<file path="src/rtl/mem_arbiter_pkg.sv">
// Shared definitions for the fetch / load-store memory arbiter:
// FSM state encoding, funct3 size codes and size-decoding helpers.
package mem_arbiter_pkg;

   localparam logic [1:0] ST_IDLE    = 2'd0;
   localparam logic [1:0] ST_BUSY_IF = 2'd1;
   localparam logic [1:0] ST_BUSY_LS = 2'd2;
   localparam logic [1:0] ST_ERR     = 2'd3;

   localparam logic [2:0] SZ_B  = 3'b000;
   localparam logic [2:0] SZ_H  = 3'b001;
   localparam logic [2:0] SZ_W  = 3'b010;
   localparam logic [2:0] SZ_BU = 3'b100;
   localparam logic [2:0] SZ_HU = 3'b101;

   // Any code outside B/H/BU/HU behaves as a full word access.
   function automatic logic [2:0] norm_ctrl(input logic [2:0] ctrl);
      logic [2:0] res;
      case (ctrl)
         SZ_B, SZ_H, SZ_BU, SZ_HU: res = ctrl;
         default:                  res = SZ_W;
      endcase
      return res;
   endfunction

   function automatic logic is_misaligned(input logic [2:0] ctrl, input logic [1:0] offset);
      logic res;
      case (norm_ctrl(ctrl))
         SZ_H, SZ_HU: res = offset[0];
         SZ_W:        res = |offset;
         default:     res = 1'b0;
      endcase
      return res;
   endfunction

endpackage

</file>
<file path="src/rtl/mem_lane_align.sv">
// Byte-lane steering: store byte enables / lane replication and
// load lane extraction with sign or zero extension.
module mem_lane_align
   import mem_arbiter_pkg::*;
(
   input  logic [2:0]  ctrl,
   input  logic [1:0]  offset,
   input  logic        we,
   input  logic [31:0] wdata_raw,
   input  logic [31:0] rdata_raw,
   output logic [3:0]  be,
   output logic [31:0] wdata_lane,
   output logic [31:0] rdata_ext
);

   logic [2:0]  size_c;
   logic [31:0] shifted;
   logic [3:0]  be_st;

   always_comb begin
      size_c     = norm_ctrl(ctrl);
      shifted    = rdata_raw >> {offset, 3'b000};
      be_st      = 4'b1111;
      wdata_lane = wdata_raw;
      rdata_ext  = rdata_raw;
      case (size_c)
         SZ_B: begin
            be_st      = 4'b0001 << offset;
            wdata_lane = {4{wdata_raw[7:0]}};
            rdata_ext  = {{24{shifted[7]}}, shifted[7:0]};
         end
         SZ_BU: begin
            be_st      = 4'b0001 << offset;
            wdata_lane = {4{wdata_raw[7:0]}};
            rdata_ext  = {24'h000000, shifted[7:0]};
         end
         SZ_H: begin
            be_st      = 4'b0011 << offset;
            wdata_lane = {2{wdata_raw[15:0]}};
            rdata_ext  = {{16{shifted[15]}}, shifted[15:0]};
         end
         SZ_HU: begin
            be_st      = 4'b0011 << offset;
            wdata_lane = {2{wdata_raw[15:0]}};
            rdata_ext  = {16'h0000, shifted[15:0]};
         end
         default: begin
            be_st      = 4'b1111;
            wdata_lane = wdata_raw;
            rdata_ext  = rdata_raw;
         end
      endcase
      be = we ? be_st : 4'b1111;
   end

endmodule

</file>
<file path="src/rtl/mem_arbiter.sv">
// Single-outstanding memory arbiter between instruction fetch and
// load/store, with load/store priority and a fetch anti-starvation limit.
module mem_arbiter
   import mem_arbiter_pkg::*;
#(
   parameter int unsigned STARVE_LIMIT = 4
)
(
   input  logic        clk,
   input  logic        rst,
   input  logic        if_req,
   input  logic [31:0] if_addr,
   output logic        if_gnt,
   output logic        if_valid,
   input  logic        ls_req,
   input  logic        ls_we,
   input  logic [2:0]  ls_ctrl,
   input  logic [31:0] ls_addr,
   input  logic [31:0] ls_wdata,
   output logic        ls_gnt,
   output logic        ls_valid,
   output logic        ls_misalign,
   output logic [31:0] rsp_rdata,
   output logic        mem_en,
   output logic        mem_we,
   output logic [31:0] mem_addr,
   output logic [31:0] mem_wdata,
   output logic [3:0]  mem_be,
   input  logic [31:0] mem_rdata,
   input  logic        mem_ready
);

   localparam int unsigned SW = (STARVE_LIMIT < 1) ? 1 : $clog2(STARVE_LIMIT + 1);
   localparam logic [SW-1:0] LIMIT_C = SW'(STARVE_LIMIT);

   logic [1:0]    state_q, state_d;
   logic [SW-1:0] starve_q, starve_d;
   logic [29:0]   addr_q, addr_d;
   logic          we_q, we_d;
   logic [2:0]    ctrl_q, ctrl_d;
   logic [1:0]    off_q, off_d;
   logic [31:0]   wdata_q, wdata_d;
   logic          if_valid_q, if_valid_d;
   logic          ls_valid_q, ls_valid_d;
   logic          misalign_q, misalign_d;
   logic [31:0]   rdata_q, rdata_d;

   logic          fetch_win;
   logic          busy;
   logic [3:0]    lane_be;
   logic [31:0]   lane_wdata;
   logic [31:0]   lane_rdata;
   logic          unused_addr_bits;

   mem_lane_align u_lane (
      .ctrl       (ctrl_q),
      .offset     (off_q),
      .we         (we_q),
      .wdata_raw  (wdata_q),
      .rdata_raw  (mem_rdata),
      .be         (lane_be),
      .wdata_lane (lane_wdata),
      .rdata_ext  (lane_rdata)
   );

   // Grants are combinational from IDLE and forced low while reset is held.
   always_comb begin
      unused_addr_bits = ^if_addr[1:0];
      fetch_win = if_req && (!ls_req || (starve_q == LIMIT_C));
      if_gnt    = (state_q == ST_IDLE) && !rst && fetch_win;
      ls_gnt    = (state_q == ST_IDLE) && !rst && ls_req && !fetch_win;
   end

   always_comb begin
      state_d    = state_q;
      starve_d   = starve_q;
      addr_d     = addr_q;
      we_d       = we_q;
      ctrl_d     = ctrl_q;
      off_d      = off_q;
      wdata_d    = wdata_q;
      if_valid_d = 1'b0;
      ls_valid_d = 1'b0;
      misalign_d = 1'b0;
      rdata_d    = rdata_q;
      case (state_q)
         ST_IDLE: begin
            if (if_req && !if_gnt && (starve_q != LIMIT_C)) begin
               starve_d = starve_q + SW'(1);
            end
            if (if_gnt) begin
               starve_d = '0;
               state_d  = ST_BUSY_IF;
               addr_d   = if_addr[31:2];
               we_d     = 1'b0;
               ctrl_d   = SZ_W;
               off_d    = 2'b00;
               wdata_d  = '0;
            end else if (ls_gnt) begin
               addr_d  = ls_addr[31:2];
               we_d    = ls_we;
               ctrl_d  = norm_ctrl(ls_ctrl);
               off_d   = ls_addr[1:0];
               wdata_d = ls_wdata;
               // Misaligned accesses report in the ERR cycle itself.
               if (is_misaligned(ls_ctrl, ls_addr[1:0])) begin
                  state_d    = ST_ERR;
                  ls_valid_d = 1'b1;
                  misalign_d = 1'b1;
                  rdata_d    = '0;
               end else begin
                  state_d = ST_BUSY_LS;
               end
            end
         end
         ST_BUSY_IF: begin
            if (mem_ready) begin
               state_d    = ST_IDLE;
               if_valid_d = 1'b1;
               rdata_d    = mem_rdata;
            end
         end
         ST_BUSY_LS: begin
            if (mem_ready) begin
               state_d    = ST_IDLE;
               ls_valid_d = 1'b1;
               rdata_d    = we_q ? '0 : lane_rdata;
            end
         end
         default: begin
            state_d = ST_IDLE;
         end
      endcase
   end

   always_ff @(posedge clk or posedge rst) begin
      if (rst) begin
         state_q    <= ST_IDLE;
         starve_q   <= '0;
         addr_q     <= '0;
         we_q       <= 1'b0;
         ctrl_q     <= SZ_W;
         off_q      <= 2'b00;
         wdata_q    <= '0;
         if_valid_q <= 1'b0;
         ls_valid_q <= 1'b0;
         misalign_q <= 1'b0;
         rdata_q    <= '0;
      end else begin
         state_q    <= state_d;
         starve_q   <= starve_d;
         addr_q     <= addr_d;
         we_q       <= we_d;
         ctrl_q     <= ctrl_d;
         off_q      <= off_d;
         wdata_q    <= wdata_d;
         if_valid_q <= if_valid_d;
         ls_valid_q <= ls_valid_d;
         misalign_q <= misalign_d;
         rdata_q    <= rdata_d;
      end
   end

   always_comb begin
      busy        = (state_q == ST_BUSY_IF) || (state_q == ST_BUSY_LS);
      mem_en      = busy;
      mem_we      = (state_q == ST_BUSY_LS) && we_q;
      mem_addr    = busy ? {addr_q, 2'b00} : '0;
      mem_be      = busy ? lane_be : '0;
      mem_wdata   = ((state_q == ST_BUSY_LS) && we_q) ? lane_wdata : '0;
      if_valid    = if_valid_q;
      ls_valid    = ls_valid_q;
      ls_misalign = misalign_q;
      rsp_rdata   = rdata_q;
   end

endmodule

</file>
<file path="config.mk">
export PLATFORM = ihp-sg13g2
export DESIGN_NAME = mem_arbiter
export DESIGN_NICKNAME = d
export VERILOG_FILES = /design/src/rtl/mem_arbiter_pkg.sv /design/src/rtl/mem_lane_align.sv /design/src/rtl/mem_arbiter.sv
export SDC_FILE = /design/constraint.sdc
export NUM_CORES = 1
export LEC_CHECK = 0
export BUFFER_PORTS_ARGS = -buffer_cell sg13g2_buf_1
export CORE_ASPECT_RATIO = 0.8
export CORE_UTILIZATION = 52
export CTS_CLUSTER_DIAMETER = 40
export DETAILED_ROUTE_END_ITERATION = 12
export GPL_ROUTABILITY_DRIVEN = 0
export PLACE_DENSITY_LB_ADDON = 0.1
export SETUP_SLACK_MARGIN = 0.1
export SLEW_MARGIN = 10
export SYNTH_ARGS = -nofsm -noshare
export SYNTH_HDL_FRONTEND = slang
export SYNTH_SLANG_ARGS = --single-unit
</file>
<file path="constraint.sdc">
create_clock -name clk -period 4.6 [get_ports clk]
set_input_delay 0.92 -clock clk [delete_from_list [all_inputs] [get_ports clk]]
set_output_delay 0.92 -clock clk [all_outputs]
set_load 0.02 [all_outputs]
</file>
== Yosys cells after proc, flatten, opt, wreduce, memory -nomap -nowiden ==
Cells that the tools add are included.
W data, S select, Z words.

* Word-level logic and storage cells: 116
* Bits of input ports: 137
* Output and inout bits: 107
* Register bits: 108

* Reduce and logical (&&, ||, !) cells: 32
* Mux-type cells: 46
* Equal/unequal tests: 23
* Add/subtract/negate cells: 1
* Shift-type cells: 3

{| class="wikitable"
|+ Operators with widths
! kind !! number
|-
| $mux W32 || 10
|-
| $pmux W32 S4 || 1
|-
| $pmux W32 S3 || 1
|-
| $pmux W32 S2 || 1
|-
| $mux W30 || 2
|-
| $shr A32 B5 Y16 || 1
|-
| $eq A3 B3 Y1 const B || 8
|-
| $mux W3 || 8
|-
| $eq A3 B1 Y1 const B || 4
|-
| $mux W1 || 12
|-
| $mux W2 || 5
|-
| $reduce_or A2 Y1 || 5
|-
| $logic_not A3 Y1 || 3
|-
| $logic_and A1 B1 Y1 || 8
|-
| $mux W4 || 2
|-
| $ne A2 B2 Y1 const B || 4
|-
| $pmux W4 S2 || 1
|-
| $reduce_or A4 Y1 || 2
|-
| $ne A3 B3 Y1 const B || 2
|-
| $reduce_and A2 Y1 || 3
|-
| $reduce_and A6 Y1 || 1
|-
| $logic_not A1 Y1 || 4
|-
| $ne A2 B1 Y1 const B || 2
|-
| $pmux W1 S2 || 2
|-
| other kinds (11) || 13
|}

== Logic depth before layout (Yosys ltp) ==
Gate-level depths: netlist of the first run.

* Word-level depth: 18
* Depth in mapped cells: 11
* Mapped depth without buffers: 6

== By module ==
A second synthesis of the first run with hierarchy kept.

* Cells, all modules: 677
* Area, all modules: 11496.7 µm²

{| class="wikitable"
|+ By module, submodules not included
! module !! instances !! sequential area each (µm²) !! area an instance (µm²) !! cells an instance
|-
| mem_arbiter || 1 || 5290.8 || 9630.6 || 503
|-
| mem_lane_align || 1 || 0.0 || 1866.1 || 174
|}

== Worst setup path after synthesis of the first run ==
No wires, ideal clock.

* Path kind: input to output
* Start: input port rst
* End: output port if_gnt
* Path buffers: 2
* Arrival: 3217 ps
* Stages: 4
* Required time: 3680 ps
* Setup slack: 463 ps
* Cells stage by stage: inv_1 > and4_1 > buf_2 > buf_1

* Longest elaborated chain between the ends: 3

{| class="wikitable"
|+ RTL lines
! what !! line !! text
|-
| start: declaration || mem_arbiter.sv:10 || <nowiki>input logic rst,</nowiki>
|-
| $logic_not A1 Y1 (no source line) || n/a ||
|-
| $logic_and A1 B1 Y1 (2 in a row) || mem_arbiter.sv:70 || <nowiki>if_gnt = (state_q == ST_IDLE) && !rst && fetch_win;</nowiki>
|-
| end: declaration || mem_arbiter.sv:13 || <nowiki>output logic if_gnt,</nowiki>
|}

No other way between the ends.

== Final worst setup path of the first run ==
* Start: register state_q[1]
* End: output port mem_addr[24]

* Longest elaborated chain between the ends: 3
* Elaborated cells on any way between the ends: 4
* Classes of those cells: 2 x eq/ne; 1 x mux; 1 x reduce/logical

{| class="wikitable"
|+ RTL lines
! what !! line !! text
|-
| start: declaration || mem_arbiter.sv:36 || <nowiki>logic [1:0] state_q, state_d;</nowiki>
|-
| start signal: assignment || mem_arbiter.sv:150 || <nowiki>state_q <= state_d;</nowiki>
|-
| $eq A2 B1 Y1 / $eq A2 B2 Y1 (equally long branches) || mem_arbiter.sv:165 || <nowiki>busy = (state_q == ST_BUSY_IF) || (state_q == ST_BUSY_LS);</nowiki>
|-
| $logic_or A1 B1 Y1 (*) || mem_arbiter.sv:165 ||
|-
| $mux W32 (*) || mem_arbiter.sv:168 || <nowiki>mem_addr = busy ? {addr_q, 2'b00} : '0;</nowiki>
|-
| end: declaration || mem_arbiter.sv:26 || <nowiki>output logic [31:0] mem_addr,</nowiki>
|}

Every way passes the cells marked *; elsewhere a longest branch is shown, timed or not.

==> impl_results.md, run 1 <==
- First-pass GRT wire length: between 40000 and 50000 µm
- Worst r2r src: state_q[1]
- Clock skew: 5.62 ps
- Total power: 3.88 mW
- Yosys warnings: 1
- Seq/Total Area, Yosys: 46.4%
- Final setup fails: 0
- Max capacitance violation total: 0
- Wl on Metal2: 13700 µm
- Most used cell, CP: buf_1
- Ranking of synthesized cells by area: dfrbpq_1 46%, a21oi_1 6.8%, nand2_1 6.5%, a22oi_1 5.4%, nor2_1 5.3%
- Pint: roughly 2.7 mW
- Cts bufs inserted: 17
- CP Data Required Time: approximately 3700 ps
- Grt total ovfl: 0
- Failing checks: fanout limit
- Number of buffers added on ports: roughly 240
- Critical Path AT: 1820 ps
- Final core utilization: 64.3%
- Final Routed Wirelength: about 28000 µm
- Top cell type by total area after synthesis: dfrbpq_1
- Tightest Pin Transition: 396 ps
- Number of global-route vias before repair: 6480
- Max-fanout violation count: 1
- # Post-CTS Setup Buffers: 0
- Metal3 WL: between 10000 and 15000 µm
- Mapped cell area: 11400 µm²
- Routed via count: 6192
- CORE AREA: 21200 µm²
- Final Hold Fails: 0
- Clock network power share: about a fifth
- Io pins: 244
- Placed Cells: around 1000
- Maximum clock path buffer count: 2
- Post-Place Cell Area: roughly 13000 µm²
- Netlist cell types: 38
- DRT iter0 DRCs: around 380
- Post-route DRC violation count: 0
- Fin crit share: 59.5%
- Switching fraction of total power: 29.4%
- Share of post-route cells with drive strength above 1: 2.87%
- Worst Hold Launch: rsp_rdata[5]
- Crit-path cells: nor2b_2 > nor2_1 > buf_1 > buf_1 > buf_1 > nor2_1 > buf_1
- Slowest-stage cell, CP: nor2_1
- Fin. max-slew vios: 0
- Fin cells: 1046
- Clock slew seen by the registers of the worst setup and hold paths: ~30 ps
- Seq cells post-synth: between 100 and 150
- LEAKAGE: 544 nW
- TNS Setup: 0 ps
- RSZ-0062 raised after global routing: false
- Post-DR wirelength/cell: 27.1 µm
- Reg power frac: roughly 50%
- Starting Density: 53.7%
- Prevailing post-synth register cell: dfrbpq_1
- Max-slew headroom: a little over four fifths
- Hold Path Class: reg2reg
- FMAX: ~370 MHz
- Path type of the worst setup path: reg2out
- Final net count: 1181
- WL Metal4: between 800 and 900 µm
- NetSw: 1.14 mW
- IR drop worst, VDD: 5530 µV
- Die area: 33600 µm²
- ANT nets after route: 0
- P per Cell Area: about 280 nW/µm²
- Fin area: between 10000 and 15000 µm²
- Worst path max stage delay: 340 ps
- Comb power frac: about 29%
- DRT Pass-1 Iters: 4
- Critical Path Fanout Max: 8
- Status: finished with violations
- Initial antenna violation count: 0
- Commonest cells post-synth: 108 x dfrbpq_1, 102 x nand2_1, 86 x a21oi_1
- Critical Path Source Type: flop
- Tmin final: 2740 ps
- Vias per cell: slightly below 6
- Clock Latency Late Sink: roughly 300 ps
- Crit path capture type: output port
- Top-area cell type share of the netlist area: a little under half
- DP Wirelength: 23800 µm
- # clock sinks: roughly 110
- Synth Area per Inst: 14.7 µm²
- Area grow syn2layout: 19.7%
- # diodes: 0
- Post-Synthesis Cells: 773
- Count leader, synth: dfrbpq_1
- CTS tree: done
- Die width: 201 µm
- N_taps: 0
- Chip height: roughly 170 µm
- CTS root buffer: buf_8
- Tot GR Track Use: around 11%
- Pin count of the biggest net entering global routing: 17
- CTS hold repair buffers: 0
- Cell Rows: 34
- Worst setup path startpoint: state_q[1]
- CTS H-tree lvls: 4
- CTS resizes: 0
-- registers in the layout, indices dropped and copies added, names as in the netlist --
signal / cells
rsp_rdata: 32
wdata_q: 32
addr_q: 30
ctrl_q: 3
starve_q: 3
off_q: 2
state_q: 2
if_valid: 1
ls_misalign: 1
ls_valid: 1
we_q: 1
-- cell usage in the layout, fill, tap and decap left out --
master,Yosys,layout
and2_1,19,19
nand2b_1,5,5
inv_1,77,81
o21ai_1,60,60
nor3_2,3,3
nor4_1,7,7
buf_1,30,321
nand3_1,3,3
nand2_2,1,1
mux4_1,1,1
a21o_1,9,9
nor2b_2,1,1
nand3b_1,2,2
or3_1,2,2
nor2b_1,10,10
a21oi_2,4,4
nand2_1,102,102
nor2_1,83,83
nor4_2,1,1
inv_2,2,2
a221oi_1,2,2
tielo,1,2
mux2_1,19,19
a21oi_1,86,86
nor2_2,1,1
xnor2_1,1,1
nor3_1,28,28
and4_1,1,1
buf_8,11,1
a22oi_1,57,57
dfrbpq_1,108,108
or2_1,4,4
and3_1,1,1
xor2_1,1,1
buf_16,2,16
or4_1,1,1
-- layer usage --
| layer | up-vias | share of wire [%] | GRT usage [%] |
|---|---|---|---|
| Metal1 | 3196 | - | - |
| Metal2 | 2834 | 48 | 25.9 |
| Metal5 | - | 0.060 | 0 |
| Metal4 | 2 | 2.9 | 0.221 |
| Metal3 | 160 | 49 | 19.6 |
-- power by group through the flow --
stage	clock (mW)	combinational, mW	sequential [mW]
5_1_grt	0.838	1.26	1.98
4_1_cts	0.801	1.13	1.95
3_3_place_gp	0	1.10	1.95
6_report	0.793	1.14	1.95
2_1_floorplan	0	0.794	1.99
3_5_place_dp	0	1.13	1.96
-- final cells by class --
type	instances	area, µm²
fillers	1107	7580
flip-flops and latches	108	5290
multi-input cells	515	4800
repair buffers	321	2330
clock buffers	17	749
inverters	79	434
clock inverters	4	21.8
tie cells	2	14.5
-- path summary, 6_finish.rpt --
path | cells past startpoint | to | slack [ps]
worst max-delay path | 7 | mem_addr[24] | 1860
worst min-delay path | 2 | rsp_rdata[5] | 290
worst max register to register | 9 | rsp_rdata[21] | 2410
worst min register to register | 2 | rsp_rdata[5] | 290
max in group asynchronous | 7 | addr_q[12] | 2510
min in group asynchronous | 3 | rsp_rdata[1] | 1060
-- worst max-delay path, delay by kind of cell (launching register included) --
kind                   cells  cell delay, ps
buffers and inverters      4             740
DFF                        1             230
and+or+nand+nor            3             550
-- metrics by stage --
step	hold WS (ps)	setup WS, ps
4_1_cts	290	1810
6_report	287	1860
3_5_place_dp	282	1930
2_1_floorplan	276	463
3_3_place_gp	269	1940
5_1_grt	309	1640
-- logic make-up (layout without fill, tap and decap cells) --
kind of cell | Yosys count | in the layout | share of synthesized area (%)
mux | 20 | 20 | 3.36
buf+inv | 149 | 421 | 11.4
xor+xnor | 2 | 2 | 0.255
compound gates | 218 | 218 | 18.8
simple gates | 275 | 275 | 19.7
flops | 108 | 108 | 46.4
other cells | 1 | 2 | 0.0637
No activity file was read; power rests on OpenSTA's default activity.
==> run 2: changes to the inputs <==
==> constraint.sdc (replaced) <==
create_clock -name clk -period 2.75 [get_ports clk]
set_input_delay 0.55 -clock clk [delete_from_list [all_inputs] [get_ports clk]]
set_output_delay 0.55 -clock clk [all_outputs]
set_load 0.02 [all_outputs]
==> run 2 against run 1 <==
Against the previous run: the run still ends with fanout limit unresolved; sequential share of layout area about the same; clock skew grew 0.61 ps; clock power is 66% higher; die area did not move; utilization barely moved; sequential power increased by 68%; final cell count about the same.
==> impl_results.md, run 2 (synthesized netlist as in run 1, its figures left out) <==
- Status: finished with violations
- Failing checks: fanout limit
- Path type of the worst setup path: reg2out
- DRT Pass-1 Iters: 4
- Critical Path AT: 1840 ps
- CP Data Required Time: roughly 2200 ps
- CTS H-tree lvls: 4
- Post-route DRC violation count: 0
- Pint: 4.58 mW
- DRT iter0 DRCs: 267
- Placed Cells: 1026
- Vias per cell: 5.90
- Fin crit share: 86.9%
- Routed via count: 6180
- P per Cell Area: 475 nW/µm²
- Final core utilization: between 60% and 70%
- Max-slew headroom: between 80% and 90%
- FMAX: 418 MHz
- IR drop worst, VDD: about 9700 µV
- Cell Rows: 34
- Max capacitance violation total: 0
- Cts bufs inserted: 17
- # Post-CTS Setup Buffers: 0
- Fin. max-slew vios: 0
- Metal3 WL: 14300 µm
- Grt total ovfl: 0
- ANT nets after route: 0
- Total power: 6.49 mW
- Post-DR wirelength/cell: 27.3 µm
- Die area: 33600 µm²
- Chip height: 167 µm
- N_taps: 0
- # clock sinks: ~110
- Final setup fails: 0
- Critical Path Fanout Max: 8
- Reg power frac: 50.4%
- Max-fanout violation count: 1
- First-pass GRT wire length: 44700 µm
- Starting Density: 53.7%
- Fin area: 13600 µm²
- CTS hold repair buffers: 0
- Post-Place Cell Area: roughly 13000 µm²
- Comb power frac: 29.2%
- Clock Latency Late Sink: ~300 ps
- WL Metal4: 667 µm
- Clock slew seen by the registers of the worst setup and hold paths: 30 ps
- Switching fraction of total power: 29.3%
- RSZ-0062 raised after global routing: false
- Fin cells: approximately 1000
- Clock skew: 6.24 ps
- Area grow syn2layout: 19.8%
- Die width: 201 µm
- Tmin final: about 2400 ps
- LEAKAGE: around 550 nW
- Maximum clock path buffer count: 2
- Io pins: roughly 240
- Commonest non-fill, non-tap cells in the layout: 322 x buf_1, 108 x dfrbpq_1, 102 x nand2_1
- Share of post-route cells with drive strength above 1: 2.96%
- Wl on Metal2: 13600 µm
- Final Hold Fails: 0
- Crit path capture type: output port
- Initial antenna violation count: 0
- Fill count: between 1000 and 1500
- Number of buffers added on ports: about 240
- CTS root buffer: buf_8
- NetSw: approximately 1.9 mW
- TNS Setup: 0 ps
- Number of global-route vias before repair: 6697
- CTS tree: done
- Pin count of the biggest net entering global routing: 17
- DP Wirelength: 23800 µm
- CTS resizes: 0
- Final net count: between 1000 and 1500
- Critical Path Source Type: flop
- # diodes: 0
- CORE AREA: 21200 µm²
- Final Routed Wirelength: 28500 µm
- Tot GR Track Use: 11.4%
- Hold Path Class: reg2reg
- Tightest Pin Transition: 442 ps
- Clock network power share: 20.4%
- Most common cell after layout, fill and taps aside: buf_1
-- run 2: cell count changes in the layout (fill, tap and decap cells not counted) --
| cell | change |
|---|---|
| buf_1 | +1 |
| inv_2 | +1 |
| inv_1 | -1 |
-- run 2: power by group through the flow --
stage | registers (mW) | clock network [mW] | logic, mW
floorplan | 3.32 | 0 | 1.33
CTS | 3.28 | 1.34 | 1.89
global placement | 3.27 | 0 | 1.83
global route | 3.33 | 1.39 | 2.11
finish | 3.27 | 1.32 | 1.89
detailed placement | 3.29 | 0 | 1.88
-- run 2: worst paths after layout --
check,start,end,slack (ps),depth (start not counted)
setup reg to reg,state_q[0],rsp_rdata[20],900,8
min in group asynchronous,rst,wdata_q[8],700,3
hold reg to reg,rsp_rdata[1],rsp_rdata[1],290,2
setup / recovery,state_q[0],mem_addr[23],360,7
hold / removal,rsp_rdata[1],rsp_rdata[1],290,2
max in group asynchronous,rst,addr_q[10],1020,7
-- run 2: metrics by stage --
stage | hold slack (ps) | setup slack, ps
after floorplan | 276 | 236
after global placement | 270 | 729
after detailed placement | 279 | 689
after CTS | 287 | 370
after global routing | 299 | 178
final | 287 | 360
-- run 2: per-layer routing --
layer	global-route usage (%)	part of all wire, %
Metal2	25.9	48
Metal3	20.1	50
Metal4	0.143	2.3
Metal5	0	0
-- run 2: area by class of cell --
type | instances | area, µm² | share of cell area [%]
sequential | 108 | 5290 | 38.8
multi-input combinational | 515 | 4800 | 35.2
timing repair buffer | 322 | 2340 | 17.1
clock buffer | 17 | 749 | 5.49
inverter | 79 | 435 | 3.19
clock inverter | 4 | 21.8 | 0.160
tie | 2 | 14.5 | 0.106
-- run 2: worst max-delay path, stage by stage, from the launching register on --
cell and delay (ps):
dfrbpq_1 240, nor2b_1 360, nor2_1 240, buf_1 170, buf_1 140, buf_1 160
nor2_1 90, buf_1 140
==> run 3: changes to the inputs <==
--- a/config.mk
+++ b/config.mk
@@ -6,12 +6,13 @@
 export NUM_CORES = 1
 export LEC_CHECK = 0
 export BUFFER_PORTS_ARGS = -buffer_cell sg13g2_buf_1
-export CORE_ASPECT_RATIO = 0.8
+export CORE_ASPECT_RATIO = 0.9
 export CORE_UTILIZATION = 52
-export CTS_CLUSTER_DIAMETER = 40
+export CTS_CLUSTER_DIAMETER = 120
 export DETAILED_ROUTE_END_ITERATION = 12
 export GPL_ROUTABILITY_DRIVEN = 0
 export PLACE_DENSITY_LB_ADDON = 0.1
+export REMOVE_ABC_BUFFERS = 1
 export SETUP_SLACK_MARGIN = 0.1
 export SLEW_MARGIN = 10
 export SYNTH_ARGS = -nofsm -noshare
==> run 3 against run 2 <==
Against the previous run: the flow still finishes with violations (fanout limit); combinational power about the same; sequential power hardly changed; sequential share of layout area is 0.17 points lower; via count is 1.9% higher; total power rose by 0.11%; worst setup slack better by 3.3 ps; hold slack got worse by 3.9 ps; cell area up 0.44%; first-iteration DRC count is 56% higher; utilization increased by 0.46 points; register-to-register slack hardly changed; critical path type unchanged; largest cell class unchanged.
==> impl_results.md, run 3 (synthesized netlist as in run 1, its figures left out) <==
- Die width: 191 µm
- ANT nets after route: 0
- # diodes: 0
- Status: finished with violations
- DRT Pass-1 Iters: 5
- Starting Density: a little over half
- Area grow syn2layout: 20.3%
- CTS resizes: 0
- Critical Path Fanout Max: 8
- Fin. max-slew vios: 0
- Io pins: 244
- NetSw: 1.90 mW
- # Post-CTS Setup Buffers: 0
- Critical Path Source Type: flop
- P per Cell Area: 474 nW/µm²
- Tmin final: around 2400 ps
- Crit-path cells: nor2b_1 > nor2_1 > buf_2 > buf_4 > buf_1 > nor2_1 > buf_1
- Cts bufs inserted: 17
- Max capacitance violation total: 0
- Cell Rows: 36
- CTS root buffer: buf_8
- Pint: 4.59 mW
- Chip height: 175 µm
- Slowest-stage cell, CP: nor2b_1
- Hold Path Class: reg2reg
- Initial antenna violation count: 0
- FMAX: 419 MHz
- Max-slew headroom: 83.4%
- RSZ-0062 raised after global routing: false
- CTS hold repair buffers: 0
- CTS H-tree lvls: 4
- CTS tree: done
- Share of post-route cells with drive strength above 1: 3.13%
- Clock Latency Late Sink: a little under 300 ps
- Critical Path AT: approximately 1800 ps
- Final setup fails: 0
- N_taps: 0
- CORE AREA: 21200 µm²
- Post-route DRC violation count: 0
- Switching fraction of total power: 29.2%
- Clock slew seen by the registers of the worst setup and hold paths: 30 ps
- Max-fanout violation count: 1
- Post-DR wirelength/cell: roughly 27 µm
- Worst path max stage delay: approximately 380 ps
- Final Hold Fails: 0
- Commonest non-fill, non-tap cells in the layout: 326 x buf_1, 108 x dfrbpq_1, 102 x nand2_1
- DP Wirelength: 24000 µm
- Vias per cell: 5.98
- Total power: 6.49 mW
- Number of global-route vias before repair: 6409
- Placement Setup Slack: 684 ps
- Failing checks: fanout limit
- Number of buffers added on ports: 239
- Pin count of the biggest net entering global routing: 17
- Die area: approximately 34000 µm²
- Most common cell after layout, fill and taps aside: buf_1
- DRT iter0 DRCs: 416
- CP Data Required Time: 2200 ps
- Fin crit share: 86.8%
- Maximum clock path buffer count: 2
- Crit path capture type: output port
- Final net count: 1189
- # clock sinks: 108
- Clock skew: 5.29 ps
- LEAKAGE: roughly 530 nW
- IR drop worst, VDD: 13000 µV
- Reg power frac: 50.2%
- Final WS setup: 363 ps
- Tightest Pin Transition: about 420 ps
- Tot GR Track Use: about 11%
- Final Routed Wirelength: around 29000 µm
- Clock network power share: between 20 and 25%
- Grt total ovfl: 0
- Path type of the worst setup path: reg2out
- First-pass GRT wire length: between 40000 and 50000 µm
- Comb power frac: 29.4%
- Routed via count: 6300
- Final core utilization: 64.8%
## run 3: cell types whose count changed in the layout (fill, tap and decap cells not counted), sizes merged
| cell | change |
|---|---|
| buf | +7 |
## run 3: routing by layer
| metal | wire [µm] | GRT usage [%] | vias up | part of all wire [%] |
|---|---|---|---|---|
| Metal2 | 15000 | 28.2 | 2871 | 52 |
| Metal5 | 19 | 0 | - | 0.066 |
| Metal1 | - | - | 3214 | - |
| Metal4 | 1070 | 0.172 | 3 | 3.7 |
| Metal3 | 12500 | 17.3 | 212 | 44 |
## run 3: area by class of cell
cell class	count	area, µm²
clock inverter	4	21.8
clock buffer	17	749
fill	1128	7450
tie	2	14.5
sequential	108	5290
timing repair buffer	329	2400
multi-input combinational	515	4800
inverter	79	434
## run 3: worst max-delay path, delay by kind of cell (launching register included)
kind                   cells  cell delay (ps)
buffers and inverters      4              550
and+or+nand+nor            3              750
DFF                        1              240
## run 3: power groups by stage
stage          sequential [mW]  combinational [mW]  clock [mW]
2_1_floorplan             3.39                1.08           0
3_3_place_gp              3.26                1.85           0
3_5_place_dp              3.28                1.91           0
4_1_cts                   3.26                1.91        1.34
5_1_grt                   3.30                2.11        1.40
6_report                  3.26                1.91        1.33
## run 3: final timing paths
check                           slack, ps    startpoint       endpoint  depth (start not counted)
min in group asynchronous             590           rst     addr_q[16]                          2
worst min-delay path                  280  rsp_rdata[5]   rsp_rdata[5]                          2
worst max register to register        900    state_q[0]  rsp_rdata[26]                          9
worst min register to register        280  rsp_rdata[5]   rsp_rdata[5]                          2
max in group asynchronous            1220           rst    wdata_q[29]                          6
worst max-delay path                  360    state_q[0]   mem_addr[11]                          7
## run 3: stage by stage
| stage | TNS, ps | cells | hold slack [ps] | cell area, µm² |
|---|---|---|---|---|
| 2_1_floorplan | -84650 | 704 | 278 | 10500 |
| 3_3_place_gp | 0 | 1033 | 271 | 12900 |
| 3_5_place_dp | 0 | 1033 | 276 | 12900 |
| 4_1_cts | 0 | 1054 | 285 | 13700 |
| 5_1_grt | 0 | 1054 | 300 | 13700 |
| 6_report | 0 | 1054 | 283 | 13700 |
